$ cat config.mk
export PLATFORM = asap7
export DESIGN_NAME = pe_packet_gen_flat
export DESIGN_NICKNAME = d
export VERILOG_FILES = /design/src/rtl/pe_packet_gen_if.sv /design/src/rtl/pe_packet_gen.sv /design/src/flat_wrapper.sv
export SDC_FILE = /design/constraint.sdc
export NUM_CORES = 1
export LEC_CHECK = 0
export ABC_CLOCK_PERIOD_IN_PS = 590
export CAP_MARGIN = 20
export CORE_ASPECT_RATIO = 1.25
export CORE_MARGIN = 0.75
export CORE_UTILIZATION = 35
export CORNER = TC
export CTS_CLUSTER_DIAMETER = 8
export DETAILED_ROUTE_END_ITERATION = 10
export DONT_BUFFER_PORTS = 1
export MAX_ROUTING_LAYER = M5
export PLACE_DENSITY = 0.5
export SETUP_SLACK_MARGIN = 5.0
export SLEW_MARGIN = 10
export SYNTH_ARGS = -nofsm -noshare
export SYNTH_HDL_FRONTEND = slang
export SYNTH_SLANG_ARGS = --single-unit
$ cat constraint.sdc
# times in ps, capacitances in fF
create_clock -name clk -period 590 [get_ports clk]
set_input_delay 177 -clock clk [delete_from_list [all_inputs] [get_ports clk]]
set_output_delay 177 -clock clk [all_outputs]
set_load 5 [all_outputs]
$ cat src/rtl/pe_packet_gen_if.sv
// Packet channel from the PE packet generator towards the ready-to-CSP bridge.
// Plain valid/ready: a transfer happens on a rising clock edge with both high.
interface pe_packet_gen_if #(
  parameter int PKT_W = 54
);
  logic             pkt_valid;
  logic             pkt_ready;
  logic [PKT_W-1:0] pkt_data;

  modport master (output pkt_valid, output pkt_data, input  pkt_ready);
  modport slave  (input  pkt_valid, input  pkt_data, output pkt_ready);
endinterface

$ cat src/rtl/pe_packet_gen.sv
// PE packet generator: per job, reads the 5 filter rows and then one ifmap
// window per convolution location per timestep, and emits one packet for each
// read in the format the PE depacketizer expects.
module pe_packet_gen #(
  parameter int         FILTER_WIDTH = 8,
  parameter int         IFMAP_SIZE   = 25,
  parameter int         NUM_LOC      = 21,
  parameter int         NUM_TS       = 2,
  parameter logic       DIRECTION    = 1'b0,
  parameter logic [1:0] X_HOP        = 2'd0,
  parameter logic [1:0] Y_HOP        = 2'd0,
  parameter logic [3:0] PE_NODE      = 4'd0,
  localparam int PW    = 5 * FILTER_WIDTH,
  localparam int PKT_W = 14 + PW,
  localparam int AW    = (NUM_LOC * NUM_TS > 1) ? $clog2(NUM_LOC * NUM_TS) : 1
) (
  input  logic                  clk,
  input  logic                  rst,
  input  logic                  start,
  output logic                  busy,
  output logic                  done,
  output logic                  filt_rd,
  output logic [2:0]            filt_addr,
  input  logic [PW-1:0]         filt_rdata,
  output logic                  ifm_rd,
  output logic [AW-1:0]         ifm_addr,
  input  logic [IFMAP_SIZE-1:0] ifm_rdata,
  pe_packet_gen_if.master       pkt
);

  localparam int LW     = (NUM_LOC > 1) ? $clog2(NUM_LOC) : 1;
  localparam int LOC_PW = PW - IFMAP_SIZE;

  localparam logic [8:0]    HDR      = {DIRECTION, X_HOP, Y_HOP, PE_NODE};
  localparam logic [LW-1:0] LOC_LAST = LW'(NUM_LOC - 1);
  localparam logic          TS_LAST  = 1'(NUM_TS - 1);

  typedef enum logic [2:0] {
    IDLE   = 3'd0,
    F_RD   = 3'd1,
    F_SEND = 3'd2,
    I_RD   = 3'd3,
    I_SEND = 3'd4,
    FIN    = 3'd5
  } state_t;

  state_t           state_q, state_d;
  logic [2:0]       row_q,   row_d;
  logic [LW-1:0]    loc_q,   loc_d;
  logic             ts_q,    ts_d;
  // cap_q marks that the packet for the current SEND state has been latched
  // into hold_q; before that the packet is assembled from live SRAM data.
  logic             cap_q,   cap_d;
  logic [PKT_W-1:0] hold_q,  hold_d;

  logic [PKT_W-1:0] live_pkt;
  logic [PKT_W-1:0] pkt_data_w;
  logic             pkt_valid_w;

  // Packet as assembled from the SRAM read data of the preceding RD cycle.
  always_comb begin
    live_pkt = '0;
    if (state_q == F_SEND)
      live_pkt = {HDR, 1'b0, 1'b1, row_q + 3'd1, filt_rdata};
    else if (state_q == I_SEND)
      live_pkt = {HDR, ts_q, 1'b0, 3'd0, LOC_PW'(loc_q), ifm_rdata};
  end

  // Next-state, counters and all outputs; one RD cycle per packet, then a
  // SEND state that holds the packet until the downstream handshake.
  always_comb begin
    state_d     = state_q;
    row_d       = row_q;
    loc_d       = loc_q;
    ts_d        = ts_q;
    cap_d       = cap_q;
    hold_d      = hold_q;
    busy        = 1'b0;
    done        = 1'b0;
    filt_rd     = 1'b0;
    filt_addr   = 3'd0;
    ifm_rd      = 1'b0;
    ifm_addr    = '0;
    pkt_valid_w = 1'b0;
    pkt_data_w  = '0;

    unique case (state_q)
      IDLE: begin
        if (start) begin
          state_d = F_RD;
          row_d   = 3'd0;
          loc_d   = '0;
          ts_d    = 1'b0;
        end
      end

      F_RD: begin
        busy      = 1'b1;
        filt_rd   = 1'b1;
        filt_addr = row_q;
        cap_d     = 1'b0;
        state_d   = F_SEND;
      end

      F_SEND: begin
        busy        = 1'b1;
        pkt_valid_w = 1'b1;
        pkt_data_w  = cap_q ? hold_q : live_pkt;
        // Latch the packet so it stays put through any back-pressure,
        // independent of what the SRAM output does afterwards.
        hold_d      = pkt_data_w;
        cap_d       = 1'b1;
        if (pkt.pkt_ready) begin
          cap_d = 1'b0;
          if (row_q == 3'd4) begin
            ts_d    = 1'b0;
            loc_d   = '0;
            state_d = I_RD;
          end else begin
            row_d   = row_q + 3'd1;
            state_d = F_RD;
          end
        end
      end

      I_RD: begin
        busy     = 1'b1;
        ifm_rd   = 1'b1;
        ifm_addr = AW'(ts_q) * AW'(NUM_LOC) + AW'(loc_q);
        cap_d    = 1'b0;
        state_d  = I_SEND;
      end

      I_SEND: begin
        busy        = 1'b1;
        pkt_valid_w = 1'b1;
        pkt_data_w  = cap_q ? hold_q : live_pkt;
        hold_d      = pkt_data_w;
        cap_d       = 1'b1;
        if (pkt.pkt_ready) begin
          cap_d = 1'b0;
          if (loc_q != LOC_LAST) begin
            loc_d   = loc_q + 1'b1;
            state_d = I_RD;
          end else begin
            loc_d = '0;
            if (ts_q != TS_LAST) begin
              ts_d    = ts_q + 1'b1;
              state_d = I_RD;
            end else begin
              state_d = FIN;
            end
          end
        end
      end

      FIN: begin
        done    = 1'b1;
        state_d = IDLE;
      end

      default: state_d = IDLE;
    endcase
  end

  // State and counter registers; reset aborts any job without replay.
  always_ff @(posedge clk or posedge rst) begin
    if (rst) begin
      state_q <= IDLE;
      row_q   <= 3'd0;
      loc_q   <= '0;
      ts_q    <= 1'b0;
      cap_q   <= 1'b0;
      hold_q  <= '0;
    end else begin
      state_q <= state_d;
      row_q   <= row_d;
      loc_q   <= loc_d;
      ts_q    <= ts_d;
      cap_q   <= cap_d;
      hold_q  <= hold_d;
    end
  end

  assign pkt.pkt_valid = pkt_valid_w;
  assign pkt.pkt_data  = pkt_data_w;

endmodule

$ cat src/flat_wrapper.sv
// flat-port wrapper written by rule: the top's interface ports become plain ports
module pe_packet_gen_flat 
#(
  parameter int         FILTER_WIDTH = 8,
  parameter int         IFMAP_SIZE   = 25,
  parameter int         NUM_LOC      = 21,
  parameter int         NUM_TS       = 2,
  parameter logic       DIRECTION    = 1'b0,
  parameter logic [1:0] X_HOP        = 2'd0,
  parameter logic [1:0] Y_HOP        = 2'd0,
  parameter logic [3:0] PE_NODE      = 4'd0,
  localparam int PW    = 5 * FILTER_WIDTH,
  localparam int PKT_W = 14 + PW,
  localparam int AW    = (NUM_LOC * NUM_TS > 1) ? $clog2(NUM_LOC * NUM_TS) : 1
)
  (clk, rst, start, busy, done, filt_rd, filt_addr, filt_rdata, ifm_rd, ifm_addr, ifm_rdata, pkt_pkt_valid, pkt_pkt_data, pkt_pkt_ready);
  pe_packet_gen_if #(.PKT_W((54))) pkt_i ();
  input  logic clk;
  input  logic rst;
  input  logic start;
  output logic busy;
  output logic done;
  output logic filt_rd;
  output logic [2:0] filt_addr;
  input  logic [PW-1:0] filt_rdata;
  output logic ifm_rd;
  output logic [AW-1:0] ifm_addr;
  input  logic [IFMAP_SIZE-1:0] ifm_rdata;
  output wire logic [$bits(pkt_i.pkt_valid)-1:0] pkt_pkt_valid;
  output wire logic [$bits(pkt_i.pkt_data)-1:0] pkt_pkt_data;
  input wire logic [$bits(pkt_i.pkt_ready)-1:0] pkt_pkt_ready;
  assign pkt_pkt_valid = pkt_i.pkt_valid;
  assign pkt_pkt_data = pkt_i.pkt_data;
  assign pkt_i.pkt_ready = pkt_pkt_ready;
  pe_packet_gen #(.FILTER_WIDTH(FILTER_WIDTH), .IFMAP_SIZE(IFMAP_SIZE), .NUM_LOC(NUM_LOC), .NUM_TS(NUM_TS), .DIRECTION(DIRECTION), .X_HOP(X_HOP), .Y_HOP(Y_HOP), .PE_NODE(PE_NODE)) u_core (.clk(clk), .rst(rst), .start(start), .busy(busy), .done(done), .filt_rd(filt_rd), .filt_addr(filt_addr), .filt_rdata(filt_rdata), .ifm_rd(ifm_rd), .ifm_addr(ifm_addr), .ifm_rdata(ifm_rdata), .pkt(pkt_i));
endmodule
Word-level counts from Yosys, hierarchy flattened. Cells that the tools add are included.

Output and inout port bits: 68. Logic and storage cells: 71. Bits in registers: 67. Input port bits: 69.

Multipliers: 1. Reductions and logical operators: 11. Add/sub/neg operators: 4. Multiplexer cells: 36. Eq/ne operators: 13.

Operators by type and width (number): 2-to-1 mux 54 bit (2); 2-to-1 mux 45 bit (1); 2-to-1 mux 3 bit (9); 2-to-1 mux 5 bit (5); one-hot mux 3 bit (5 select lines) (1); one-hot mux 5 bit (3 select lines) (1); 2-to-1 mux 1 bit (12); != test 2 bit, second input constant (6); == test 3 bit, second input constant (3); adder 6 x 5 -> 6 bit (1); == test 3 x 2 -> 1 bit, second input constant (2); multiplier 1 x 5 -> 6 bit, second input constant (1); 2-to-1 mux 6 bit (1); one-hot mux 3 bit (2 select lines) (1); AND reduction 6 bit (1); adder 5 x 1 -> 5 bit, second input constant (1); != test 5 bit, second input constant (1); AND reduction 5 bit (1); AND reduction 4 bit (1); nonzero test 2 bit (2); OR reduction 2 bit (2); OR reduction 4 bit (1); adder 3 x 1 -> 3 bit, second input constant (1); == test 3 x 1 -> 1 bit, second input constant (1); 7 further kinds (7).

Depth between registers and ports, before layout. Gate-level depths: netlist (run 1).

Depth after elaboration: 5. Mapped depth: 7. Gate-level depth less buffers: 6.

Least setup slack after synthesis (run 1). Ideal clock, no wire load.

Path type: input to output. Start point: input filt_rdata[25]. End point: output pkt_pkt_data[25]. Stages: 3. Data arrival time: 260.2 ps. Path buffers: 0. Required time: 413.0 ps. Path slack: 152.8 ps. Cells stage by stage: NAND2x1 > OA211x2 > AOI211x1.

Cells in the longest elaborated chain, start to end: 3.

RTL lines: start, declared (RTL line flat_wrapper.sv:25) `input logic [PW-1:0] filt_rdata;`; 2-to-1 mux 45 bit (RTL line pe_packet_gen.sv:63) `if (state_q == F_SEND)`; 2-to-1 mux 54 bit (RTL line pe_packet_gen.sv:108, pe_packet_gen.sv:137); 2-to-1 mux 54 bit; end, declared (RTL line flat_wrapper.sv:30) `output wire logic [$bits(pkt_i.pkt_data)-1:0] pkt_pkt_data;`.

Every way passes these cells.

Worst setup path in the final report (run 1).
Start point: register u_core.state_q[2]. End point: output pkt_pkt_data[52].

Cells in the longest elaborated chain, start to end: 3. Elaborated cells between the ends (all ways): 4.

RTL lines: start, declared (RTL line pe_packet_gen.sv:47) `state_t state_q, state_d;`; start signal, assigned (RTL line pe_packet_gen.sv:176) `state_q <= state_d;`; == test 3 bit or == test 3 x 2 -> 1 bit (tied branches) (RTL line pe_packet_gen.sv:87) `unique case (state_q)`; OR reduction 2 bit (no source line) *; 2-to-1 mux 54 bit *.

Mark *: on every way between the ends. The rest lies on a longest branch, timed or not.

==> metrics.md, run 1 <==
| Metric | Value |
|---|---|
| Run status | `completed` |
| Cts bufs inserted | `9` |
| CTS Root Cell | `BUFx4` |
| Critical path endpoint category | `primary output` |
| Worst-margin pin slew | `227.5 ps` |
| Leakage power | `0.04885 µW` |
| Switch share | `0.5012` |
| PortBufs | `0` |
| Most frequent cells after synthesis | `81 x AOI21x1, 67 x DFFASRHQNx1, 43 x AO21x1, 37 x BUFx2, 34 x OA21x2` |
| Total power | `805.1 µW` |
| Worst skew pair latency | `63 ps` |
| Sequential fraction of the synthesis area | `0.3964` |
| Vias | `4689` |
| Crit path kind | `register to primary output` |
| Final wirelength | `1444 µm` |
| Hold endpoint | `u_core.hold_q[17]` |
| Launching point of the worst reg2reg path | `u_core.state_q[2]` |
| Chip height | `16.63 µm` |
| Post-route ant nets | `0` |
| M4 WL | `121 µm` |
| Final setup fails | `0` |
| Global-route wire length before repair | `2267 µm` |
| Hold Path Origin | `u_core.hold_q[17]` |
| Total clock sinks | `67` |
| Antenna diode count | `0` |
| Die width | `13.60 µm` |
| GPL Wtd Cong | `0.6049` |
| Cell Area, Synth | `64.08 µm²` |
| Fillers | `954` |
| # IOs | `137` |
| 1st-pass router iterations | `4` |
| Placed cell area | `69.15 µm²` |
| CORE AREA | `179.6 µm²` |
| Flop2flop setup slack | `185 ps` |
| Arrival time worst endpoint | `375 ps` |
| Most used DFF post-synth | `DFFASRHQNx1` |
| Rows | `55` |
| Worst reg-to-reg path cell count | `6` |
| GRT Overall Usage | `0.1041` |
| Worst vdd ir | `2.137 mV` |
| Clock Path Buffers | `2` |
| Async set-reset flop share out of synthesis | `1.000` |
| R2R Path End | `u_core.hold_q[38]` |
| Area delta synth->final | `11.49%` |
| Yosys Warn Count | `1` |
| Unrepaired setup endpoints after global routing | `no` |
| Initial Utilization | `0.3567` |
| Largest net degree at the start of global routing | `59` |
| DIE AREA | `226.2 µm²` |
| M3 wire len | `722 µm` |
| HP Class | `register to register` |
| Part of the power in registers | `0.295` |
| Max-slew violation count | `0` |
| Final HPWL DP | `1048 µm` |
| CTS tree | `done` |
| Clock power share | `0.118` |
| DRT M2 WL | `505 µm` |
| Share of post-route cells with drive strength above 1 | `0.2618` |
| Via density | `7.315` |
| Area taken by multi-input logic gates | `33.77 µm²` |
| Final core occ | `0.3977` |
| DRC Markers | `0` |
| P_sw | `403.5 µW` |
| Yosys cell types | `29` |
| Hold-fix buffers, CTS | `0` |
| CP Data Required Time | `413 ps` |
| Register bit count reported by yosys | `67` |
| Vias in the first global route | `4418` |
| Post-synthesis average cell area | `0.1381 µm²` |
| FF+latch area | `25.40 µm²` |
| Hold Path Depth | `1` |
| Worst-path clk slew | `24 ps` |
| Worst Path Max Fanout | `17` |
| Starting DRT DRC Count | `108` |
| Gate Count Post-Synth | `464` |
| Top-area cell type share of the netlist area | `0.3964` |
| Final TNS setup | `0 ps` |
| Gr ovfl total | `0` |
| Design Area, Final | `71.44 µm²` |
| Crit path time final | `552.5 ps` |
| Power density over cell area | `11270 nW/µm²` |
| Yosys top cell by area | `DFFASRHQNx1` |
| Dominant cells by area after synthesis | `DFFASRHQNx1 40%, AOI21x1 15%, AO21x1 5.9%` |
| Comb power frac | `0.587` |
| CP Launch Type | `register` |
| Int Pwr | `401.5 µW` |
| Fin Clk Skew | `3.855 ps` |
| Count of final hold-check violations | `0` |
| # H-tree levels | `3` |
| Top-count cell post-synth | `AOI21x1` |
| Nets | `595` |
| Average wire per standard cell | `2.253 µm` |
| Max_cap viols | `0` |
| Period utilization | `0.9364` |
| Max Fclk | `1810 MHz` |
| Slew margin rel. | `0.2889` |
## worst max path at each step
stage / startpoint / endpoint / slack [ps] / depth (start not counted)
6_report: u_core.state_q[2] / pkt_pkt_data[52] / 38 / 7
3_3_place_gp: u_core.state_q[1] / pkt_pkt_data[36] / 91 / 3
2_1_floorplan: filt_rdata[25] / pkt_pkt_data[25] / 153 / 3
3_5_place_dp: u_core.state_q[1] / pkt_pkt_data[30] / 83 / 3
5_1_grt: u_core.state_q[2] / pkt_pkt_data[52] / 14 / 7
4_1_cts: u_core.state_q[1] / pkt_pkt_data[30] / 8 / 3
## logic make-up (layout without fill, tap and decap cells)
group | count (synthesis) | in the layout | synth area share
compound gates | 211 | 211 | 0.3645
xor+xnor | 5 | 5 | 0.01251
buf+inv | 75 | 76 | 0.07691
flops | 67 | 67 | 0.3964
other cells | 1 | 67 | 0.0006826
simple gates | 105 | 105 | 0.1490
## timing repair
item                       in CTS  in global routing
gates resized for setup         0                  1
setup buffers                   0                  6
setup endpoints to repair       0                 27
hold endpoints to repair        0                  0
## through the flow
stage	std cells	hold slack, ps	worst slack, ps
global placement	619	56.25	91.06
global route	641	57.10	14.32
CTS	635	55.65	8.164
finish	641	55.61	37.54
floorplan	530	54.45	152.8
detailed placement	619	56.68	83.30
## worst max-delay path, stage by stage, from the launching register on
cell,delay [ps]
DFFASRHQNx1,76
BUFx3,34
XOR2x2,37
NAND2x2,40
INVx4,31
NAND2x2,42
NOR2x1,19
BUFx3,27
## cell usage in the layout, fill, tap and decap left out, drive strengths merged, types with 4 or more instances in the layout
cell type | synthesis | routed
OR3 | 9 | 9
OA211 | 11 | 11
DFFASRHQN | 67 | 67
AOI211 | 5 | 5
INV | 28 | 34
NAND2 | 14 | 14
AOI21 | 81 | 81
NOR2 | 31 | 31
TIEHI | 1 | 67
AO32 | 23 | 23
BUF | 47 | 42
AND3 | 13 | 13
OAI21 | 9 | 9
AND2 | 31 | 31
AO21 | 43 | 43
AO221 | 4 | 4
OA21 | 34 | 34
## power groups by stage
stage | logic, µW | clock network [µW] | registers, µW
5_1_grt | 498 | 102 | 241
4_1_cts | 469 | 97.7 | 240
3_5_place_dp | 468 | 0 | 244
2_1_floorplan | 449 | 0 | 226
3_3_place_gp | 466 | 0 | 243
6_report | 473 | 95.1 | 237
## metal layers
layer,up-vias,part of all wire,track usage
M4,96,0.084,0.03197
M3,286,0.50,0.1604
M5,0,0.064,0.03793
M1,1689,-,-
M7,-,0,-
M6,0,0,-
M2,2618,0.35,0.1614
## registers in the layout, indices dropped and copies added (netlist names)
| name | cells |
|---|---|
| u_core.cap_q | 1 |
| u_core.loc_q | 5 |
| u_core.ts_q | 1 |
| u_core.hold_q | 54 |
| u_core.state_q | 3 |
| u_core.row_q | 3 |
## final cells by class
type / count / area share
Clock inverter: 6 / 0.008163
Tie cell: 67 / 0.04102
Clock buffer: 10 / 0.01571
Multi-Input combinational cell: 321 / 0.4727
Inverter: 28 / 0.01796
Sequential cell: 67 / 0.3555
Tap cell: 110 / 0.04490
Timing Repair Buffer: 32 / 0.04408
(Power assumes the default switching activity.)
==> run 2: changes to the inputs <==
- ABC_AREA: not set -> 1
- CELL_PAD_IN_SITES_DETAIL_PLACEMENT: not set -> 1
- CELL_PAD_IN_SITES_GLOBAL_PLACEMENT: not set -> 1
- PLACE_DENSITY: 0.5 -> 0.61
==> metrics.md, run 2 <==
| Metric | Value |
|---|---|
| Post-synthesis average cell area | `0.1354 µm² (-2.0%)` |
| Hold Path Origin | `u_core.hold_q[14]` |
| Hold Path Depth | `1 (unchanged)` |
| Fin Hold WS | `58.27 ps (+2.660 ps)` |
| Count of final hold-check violations | `0 (unchanged)` |
| # H-tree levels | `3 (unchanged)` |
| Unrepaired setup endpoints after global routing | `yes` |
| Worst reg-to-reg path cell count | `9 (+3)` |
| Crit path time final | `607.0 ps (+54.51 ps)` |
| Via density | `6.388 (-13%)` |
| Antenna diode count | `0 (unchanged)` |
| Worst vdd ir | `3.282 mV (+54%)` |
| Final HPWL DP | `989.8 µm (-5.6%)` |
| Share of post-route cells with drive strength above 1 | `0.2677 (+0.005960)` |
| Yosys Warn Count | `1 (unchanged)` |
| CP Data Required Time | `413 ps (about the same)` |
| Critical path endpoint category | `primary output` |
| Rows | `54 (-1.8%)` |
| HP Class | `register to register` |
| Worst skew pair latency | `63 ps (about the same)` |
| Power density over cell area | `10660 nW/µm² (-5.4%)` |
| Commonest non-fill, non-tap cell in the layout | `OAI21x1` |
| Total power | `785.4 µW (-2.4%)` |
| Critical-path top delay cell | `DFFASRHQNx1` |
| GPL Wtd Cong | `0.5724 (-5.4%)` |
| Arrival time worst endpoint | `430 ps (+55 ps)` |
| Flop2flop setup slack | `240 ps (+55 ps)` |
| PortBufs | `0 (unchanged)` |
| CTS Root Cell | `BUFx4` |
| Nets | `628 (+5.5%)` |
| Vias in the first global route | `4233 (-4.2%)` |
| Fillers | `1107 (+16%)` |
| Initial Utilization | `0.3558 (-0.0009770)` |
| Yosys cell types | `25 (-14%)` |
| Max-slew violation count | `0 (unchanged)` |
| Run status | `complete, but fails checks` |
| Gate Count Post-Synth | `451 (-2.8%)` |
| Post-route ant nets | `0 (unchanged)` |
| Total clock sinks | `67 (unchanged)` |
| Yosys top cell by area | `DFFASRHQNx1` |
| Top-area cell type share of the netlist area | `0.4160 (+0.01959)` |
| Worst Path Buf+Inv | `2 (-1)` |
| Crit-path leading delay family | `simple AND/OR/NAND/NOR gates` |
| Non-Filler Instances | `672 (+4.8%)` |
| Hold endpoint | `u_core.hold_q[14]` |
| Crit-path cells | `NAND2x2 -> NOR2x2 -> NOR2x2 -> NOR2x2 -> BUFx12f -> NAND2x2 -> OAI21x1 -> BUFx3` |
| Cts bufs inserted | `9 (unchanged)` |
| Largest reg by FF count | `u_core.hold_q` |
| Violated checks | `setup timing` |
| Average wire per standard cell | `1.991 µm (-12%)` |
| Final TNS setup | `-93.36 ps (-93.36 ps)` |
| Worst-margin pin slew | `210.5 ps (-17.03 ps)` |
| Cell Area, Synth | `61.06 µm² (-4.7%)` |
| Leakage power | `0.05704 µW (+17%)` |
| Starting DRT DRC Count | `81 (-25%)` |
| # IOs | `137 (unchanged)` |
| Die width | `13.31 µm (-2.1%)` |
| Crit-path max cell delay | `85 ps (+9 ps)` |
| Vias | `4293 (-8.4%)` |
| Fin Clk Skew | `4.309 ps (+0.4538 ps)` |
| CP Launch Type | `register` |
| Number of flip-flops in the largest register | `54 (unchanged)` |
| Dominant cells by area after synthesis | `DFFASRHQNx1 42%, OAI21x1 13%, AO21x1 9.0%` |
| DIE AREA | `216.5 µm² (-4.3%)` |
| Worst Path Max Fanout | `70 (+53)` |
| Regs by FF count | `u_core.hold_q x54, u_core.loc_q x5` |
| Final setup fails | `8 (+8)` |
| Crit path kind | `register to primary output` |
| Largest net degree at the start of global routing | `71 (+20%)` |
| Most frequent cells in the layout | `70 x OAI21x1, 67 x DFFASRHQNx1, 67 x TIEHIx1` |
| Chip height | `16.27 µm (-2.2%)` |
| Max_cap viols | `0 (unchanged)` |
| GRT Overall Usage | `0.09909 (-0.004973)` |
| Period utilization | `1.029 (+0.09240)` |
| Register bit count reported by yosys | `67 (unchanged)` |
| Sequential fraction of the synthesis area | `0.4160 (+0.01959)` |
| Clock Path Buffers | `2 (unchanged)` |
| Most used DFF post-synth | `DFFASRHQNx1` |
| CTS tree | `done` |
| Async set-reset flop share out of synthesis | `1.000 (unchanged)` |
| FF+latch area | `25.40 µm² (unchanged)` |
| Gr ovfl total | `0 (unchanged)` |
| # placed instances | `644 (+4.0%)` |
| Max Fclk | `1648 MHz (-9.0%)` |
| CP dominant cell by count | `NOR2x2` |
| Worst-path clk slew | `23 ps (about the same)` |
| CORE AREA | `171.6 µm² (-4.4%)` |
| Final worst slack | `-16.97 ps (-54.51 ps)` |
| Top-count cell post-synth | `OAI21x1` |
| Final wirelength | `1338 µm (-7.3%)` |
| R2R Path End | `u_core.loc_q[2]` |
| Area delta synth->final | `20.65%` |
| Global-route wire length before repair | `2111 µm (-6.9%)` |
| DRC Markers | `0 (unchanged)` |
| Most frequent cells after synthesis | `70 x OAI21x1, 67 x DFFASRHQNx1, 63 x AO21x1, 53 x NAND2x1` |
| Hold-fix buffers, CTS | `0 (unchanged)` |
| Area taken by multi-input logic gates | `33.17 µm² (-1.8%)` |
| 1st-pass router iterations | `2 (-2)` |
| Slew margin rel. | `0.3422 (+0.05323)` |
| Launching point of the worst reg2reg path | `u_core.state_q[1]` |
[run 2: cell count changes in the layout (fill, tap and decap cells not counted), moves of 8 or more]
| cell | delta |
|---|---|
| AOI21x1 | -73 |
| NOR2x1 | +10 |
| AO21x1 | +20 |
| AO32x1 | -23 |
| INVx1 | +13 |
| OAI21x1 | +61 |
| NAND2x1 | +13 |
| NAND2x2 | +30 |
| AND3x1 | +8 |
| OA211x2 | -11 |
| BUFx3 | +28 |
| OA21x2 | -29 |
[run 2: cell type report]
type	instances	area share
Tap cell	108	0.04275
Multi-Input combinational cell	314	0.4502
Inverter	42	0.02553
Timing Repair Buffer	58	0.07362
Clock inverter	5	0.005739
Tie cell	67	0.03978
Sequential cell	67	0.3447
Clock buffer	11	0.01761
[run 2: cell families after synthesis]
group           after synthesis  share of synthesized area
simple gates                164                     0.2564
compound gates              149                     0.2555
flops                        67                     0.4160
buf+inv                      69                    0.06877
other cells                   1                  0.0007163
xor+xnor                      1                   0.002627
[run 2: metal layers]
layer | routed length, µm | global-route usage | vias to the layer above
M1 | - | - | 1621
M2 | 484 | 0.1568 | 2369
M3 | 676 | 0.1586 | 220
M4 | 97 | 0.02524 | 83
M5 | 78 | 0.03078 | 0
M6 | 0 | - | 0
M7 | 0 | - | -
[run 2: worst max-delay path by stage]
stage / cells after the start / slack (ps) / end / startpoint
floorplan: 8 / 133 / pkt_pkt_data[20] / u_core.state_q[2]
global placement: 8 / 70 / pkt_pkt_data[20] / u_core.state_q[0]
detailed placement: 8 / 64 / pkt_pkt_data[20] / u_core.state_q[0]
CTS: 8 / 6 / pkt_pkt_data[20] / u_core.state_q[1]
global route: 8 / -25 / pkt_pkt_data[4] / u_core.state_q[0]
finish: 8 / -17 / pkt_pkt_data[4] / u_core.state_q[0]
[run 2: per-stage QoR]
step	util	setup WS, ps	instance area, µm²
floorplan	-	133.3	63.95
global placement	0.4026	70.38	69.09
detailed placement	0.4026	63.93	69.09
CTS	0.4136	5.739	70.99
global route	0.4292	-25.50	73.67
finish	0.4292	-16.97	73.67
[run 2: power breakdown]
group	switching [µW]	leakage [µW]	internal, µW
Combinational	302	0.0443	160
Sequential	43.5	0.0106	182
Clock	52.8	0.00211	44.3
Total	398	0.0570	387
[run 2: repair_timing]
item | 4_1_cts | 5_1_grt
gates cloned | 0 | 0
pin swaps | 0 | 7
gates resized for setup | 0 | 31
setup endpoints to repair | 39 | 40
setup buffers | 2 | 10
hold endpoints to repair | 0 | 0
==> run 3: changes to the inputs <==
- ABC_CLOCK_PERIOD_IN_PS: 590 -> 493
- PLACE_DENSITY: 0.61 -> 0.64
- clock period: 590 -> 493 ps (I/O delays scaled with it)
==> metrics.md, run 3 (synthesis gave the netlist of run 2 again) <==
| Metric | Value |
|---|---|
| Gr ovfl total | `0 (unchanged)` |
| Die width | `13.31 µm (unchanged)` |
| CTS tree | `done` |
| Average wire per standard cell | `2.083 µm (+4.6%)` |
| Regs by FF count | `u_core.hold_q x54, u_core.loc_q x5` |
| Final setup fails | `0 (-8)` |
| CP Data Required Time | `345 ps (-68 ps)` |
| Rows | `54 (unchanged)` |
| FF+latch area | `25.40 µm² (unchanged)` |
| Final HPWL DP | `1042 µm (+5.3%)` |
| Flop2flop setup slack | `145 ps (-95 ps)` |
| Worst vdd ir | `2.676 mV (-18%)` |
| Most frequent cells in the layout | `70 x OAI21x1, 67 x DFFASRHQNx1, 67 x TIEHIx1` |
| Crit path time final | `491.1 ps` |
| Initial Utilization | `0.3558 (unchanged)` |
| # IOs | `137 (unchanged)` |
| GRT Overall Usage | `0.1058 (+0.006696)` |
| Power density over cell area | `12950 nW/µm² (+21%)` |
| Crit path depth | `9 (+1)` |
| Max_cap viols | `0 (unchanged)` |
| Cts bufs inserted | `9 (unchanged)` |
| Worst Path Buf+Inv | `3 (+1)` |
| Area delta synth->final | `26.43%` |
| Number of flip-flops in the largest register | `54 (unchanged)` |
| Clock Path Buffers | `2 (unchanged)` |
| Slew margin rel. | `0.4525 (+0.1104)` |
| CP Launch Type | `register` |
| GPL Wtd Cong | `0.5654 (-1.2%)` |
| Launching point of the worst reg2reg path | `u_core.state_q[0]` |
| # H-tree levels | `3 (unchanged)` |
| Design Area, Final | `77.20 µm² (+4.8%)` |
| Antenna diode count | `0 (unchanged)` |
| Worst-path clk slew | `23 ps (about the same)` |
| Max-slew violation count | `0 (unchanged)` |
| Largest reg by FF count | `u_core.hold_q` |
| DRC Markers | `0 (unchanged)` |
| CORE AREA | `171.6 µm² (unchanged)` |
| Crit-path leading delay family | `simple AND/OR/NAND/NOR gates` |
| Critical-path top delay cell | `DFFASRHQNx1` |
| Worst setup path endpoint | `pkt_pkt_data[29]` |
| Area taken by multi-input logic gates | `33.56 µm² (+1.2%)` |
| Critical path endpoint category | `primary output` |
| CP dominant cell by count | `NOR2x2` |
| R2R Path End | `u_core.loc_q[2]` |
| Max Fclk | `2036 MHz` |
| Fin Clk Skew | `4.269 ps (-0.03941 ps)` |
| CTS Root Cell | `BUFx4` |
| Arrival time worst endpoint | `343 ps (-87 ps)` |
| Hold-fix buffers, CTS | `0 (unchanged)` |
| Crit-path cells | `BUFx3 -> NAND2x2 -> NOR2x2 -> NOR2x2 -> NOR2x2 -> BUFx12f -> NAND2x1 -> OAI21x1 -> BUFx3` |
| HP Class | `register to register` |
| Vias | `4381 (+2.0%)` |
| Post-route ant nets | `0 (unchanged)` |
| Crit-path max cell delay | `72 ps (-14 ps)` |
| Vias in the first global route | `4407 (+4.1%)` |
| Worst skew pair latency | `63 ps (about the same)` |
| 1st-pass router iterations | `4 (+2)` |
| Launch point of the worst path | `u_core.state_q[0]` |
| Crit path kind | `register to primary output` |
| Nets | `646 (+2.9%)` |
| Share of post-route cells with drive strength above 1 | `0.2938 (+0.02608)` |
| Final core occ | `0.4498 (+0.02056)` |
| DIE AREA | `216.5 µm² (unchanged)` |
| Final wirelength | `1437 µm (+7.4%)` |
| Global-route wire length before repair | `2217 µm (+5.0%)` |
| Starting DRT DRC Count | `57 (-30%)` |
| Largest net degree at the start of global routing | `39 (-45%)` |
| PortBufs | `0 (unchanged)` |
| Worst reg-to-reg path cell count | `10 (+1)` |
| Leakage power | `0.06487 µW (+14%)` |
| Chip height | `16.27 µm (unchanged)` |
| Placed cell area | `69.53 µm² (+0.63%)` |
| Count of final hold-check violations | `0 (unchanged)` |
| Run status | `completed` |
| Period utilization | `0.9961` |
| Fillers | `1100 (-0.63%)` |
| Worst-margin pin slew | `175.2 ps (-35.32 ps)` |
| Commonest non-fill, non-tap cell in the layout | `OAI21x1` |
| Worst Path Max Fanout | `13 (-81%)` |
| Final TNS setup | `0 ps (+93.36 ps)` |
| Via density | `6.349 (-0.61%)` |
| Total clock sinks | `67 (unchanged)` |
| Unrepaired setup endpoints after global routing | `yes` |
| Hold Path Depth | `1 (unchanged)` |
-- run 3: cell types whose count changed in the layout (fill, tap and decap cells not counted), sizes merged --
cell and change:
BUF +18
-- run 3: what timing repair did --
action | CTS | global route
gates resized for setup | 20 | 55
pin swaps | 5 | 6
cloned | 3 | 2
setup buffers | 11 | 9
endpoints found under the setup margin | 44 | 44
-- run 3: worst min path at each step --
| stage | from | end | slack (ps) |
|---|---|---|---|
| after global routing | u_core.hold_q[26] | u_core.hold_q[26] | 60 |
| after detailed placement | u_core.hold_q[22] | u_core.hold_q[22] | 60 |
| final | u_core.hold_q[11] | u_core.hold_q[11] | 59 |
| after floorplan | u_core.hold_q[0] | u_core.hold_q[0] | 58 |
| after CTS | u_core.hold_q[22] | u_core.hold_q[22] | 59 |
| after global placement | u_core.hold_q[29] | u_core.hold_q[29] | 59 |
-- run 3: metal layers --
metal | wire length (µm) | part of all wire | vias to the layer above | GRT usage
M2 | 531 | 0.37 | 2400 | 0.1700
M1 | - | - | 1657 | -
M3 | 716 | 0.50 | 235 | 0.1677
M5 | 92 | 0.064 | 0 | 0.03847
M4 | 96 | 0.067 | 89 | 0.02100
M7 | 0 | 0 | - | -
M6 | 0 | 0 | 0 | -
-- run 3: report_power, final --
group          switching [µW]  internal [µW]
Clock                    62.6           48.1
Sequential               48.0            218
Combinational             379            243
Total                     490            510
-- run 3: final cells by class --
type | count | share of cell area
repair buffers | 76 | 0.1116
clock inverters | 5 | 0.005666
flip-flops and latches | 67 | 0.3290
clock buffers | 11 | 0.01549
multi-input cells | 314 | 0.4348
tie cells | 67 | 0.03796
inverters | 42 | 0.02474
well taps | 108 | 0.04079
-- run 3: through the flow --
step | power, µW | hold slack, ps | setup WS (ps) | cells
4_1_cts | 948.8 | 59.20 | 1.173 | 679
6_report | 999.5 | 58.63 | 1.901 | 690
5_1_grt | 1041 | 59.83 | -13.31 | 690
3_3_place_gp | 781.9 | 59.47 | 19.44 | 649
2_1_floorplan | 716.0 | 58.14 | 65.41 | 517
3_5_place_dp | 789.0 | 59.96 | 13.75 | 649
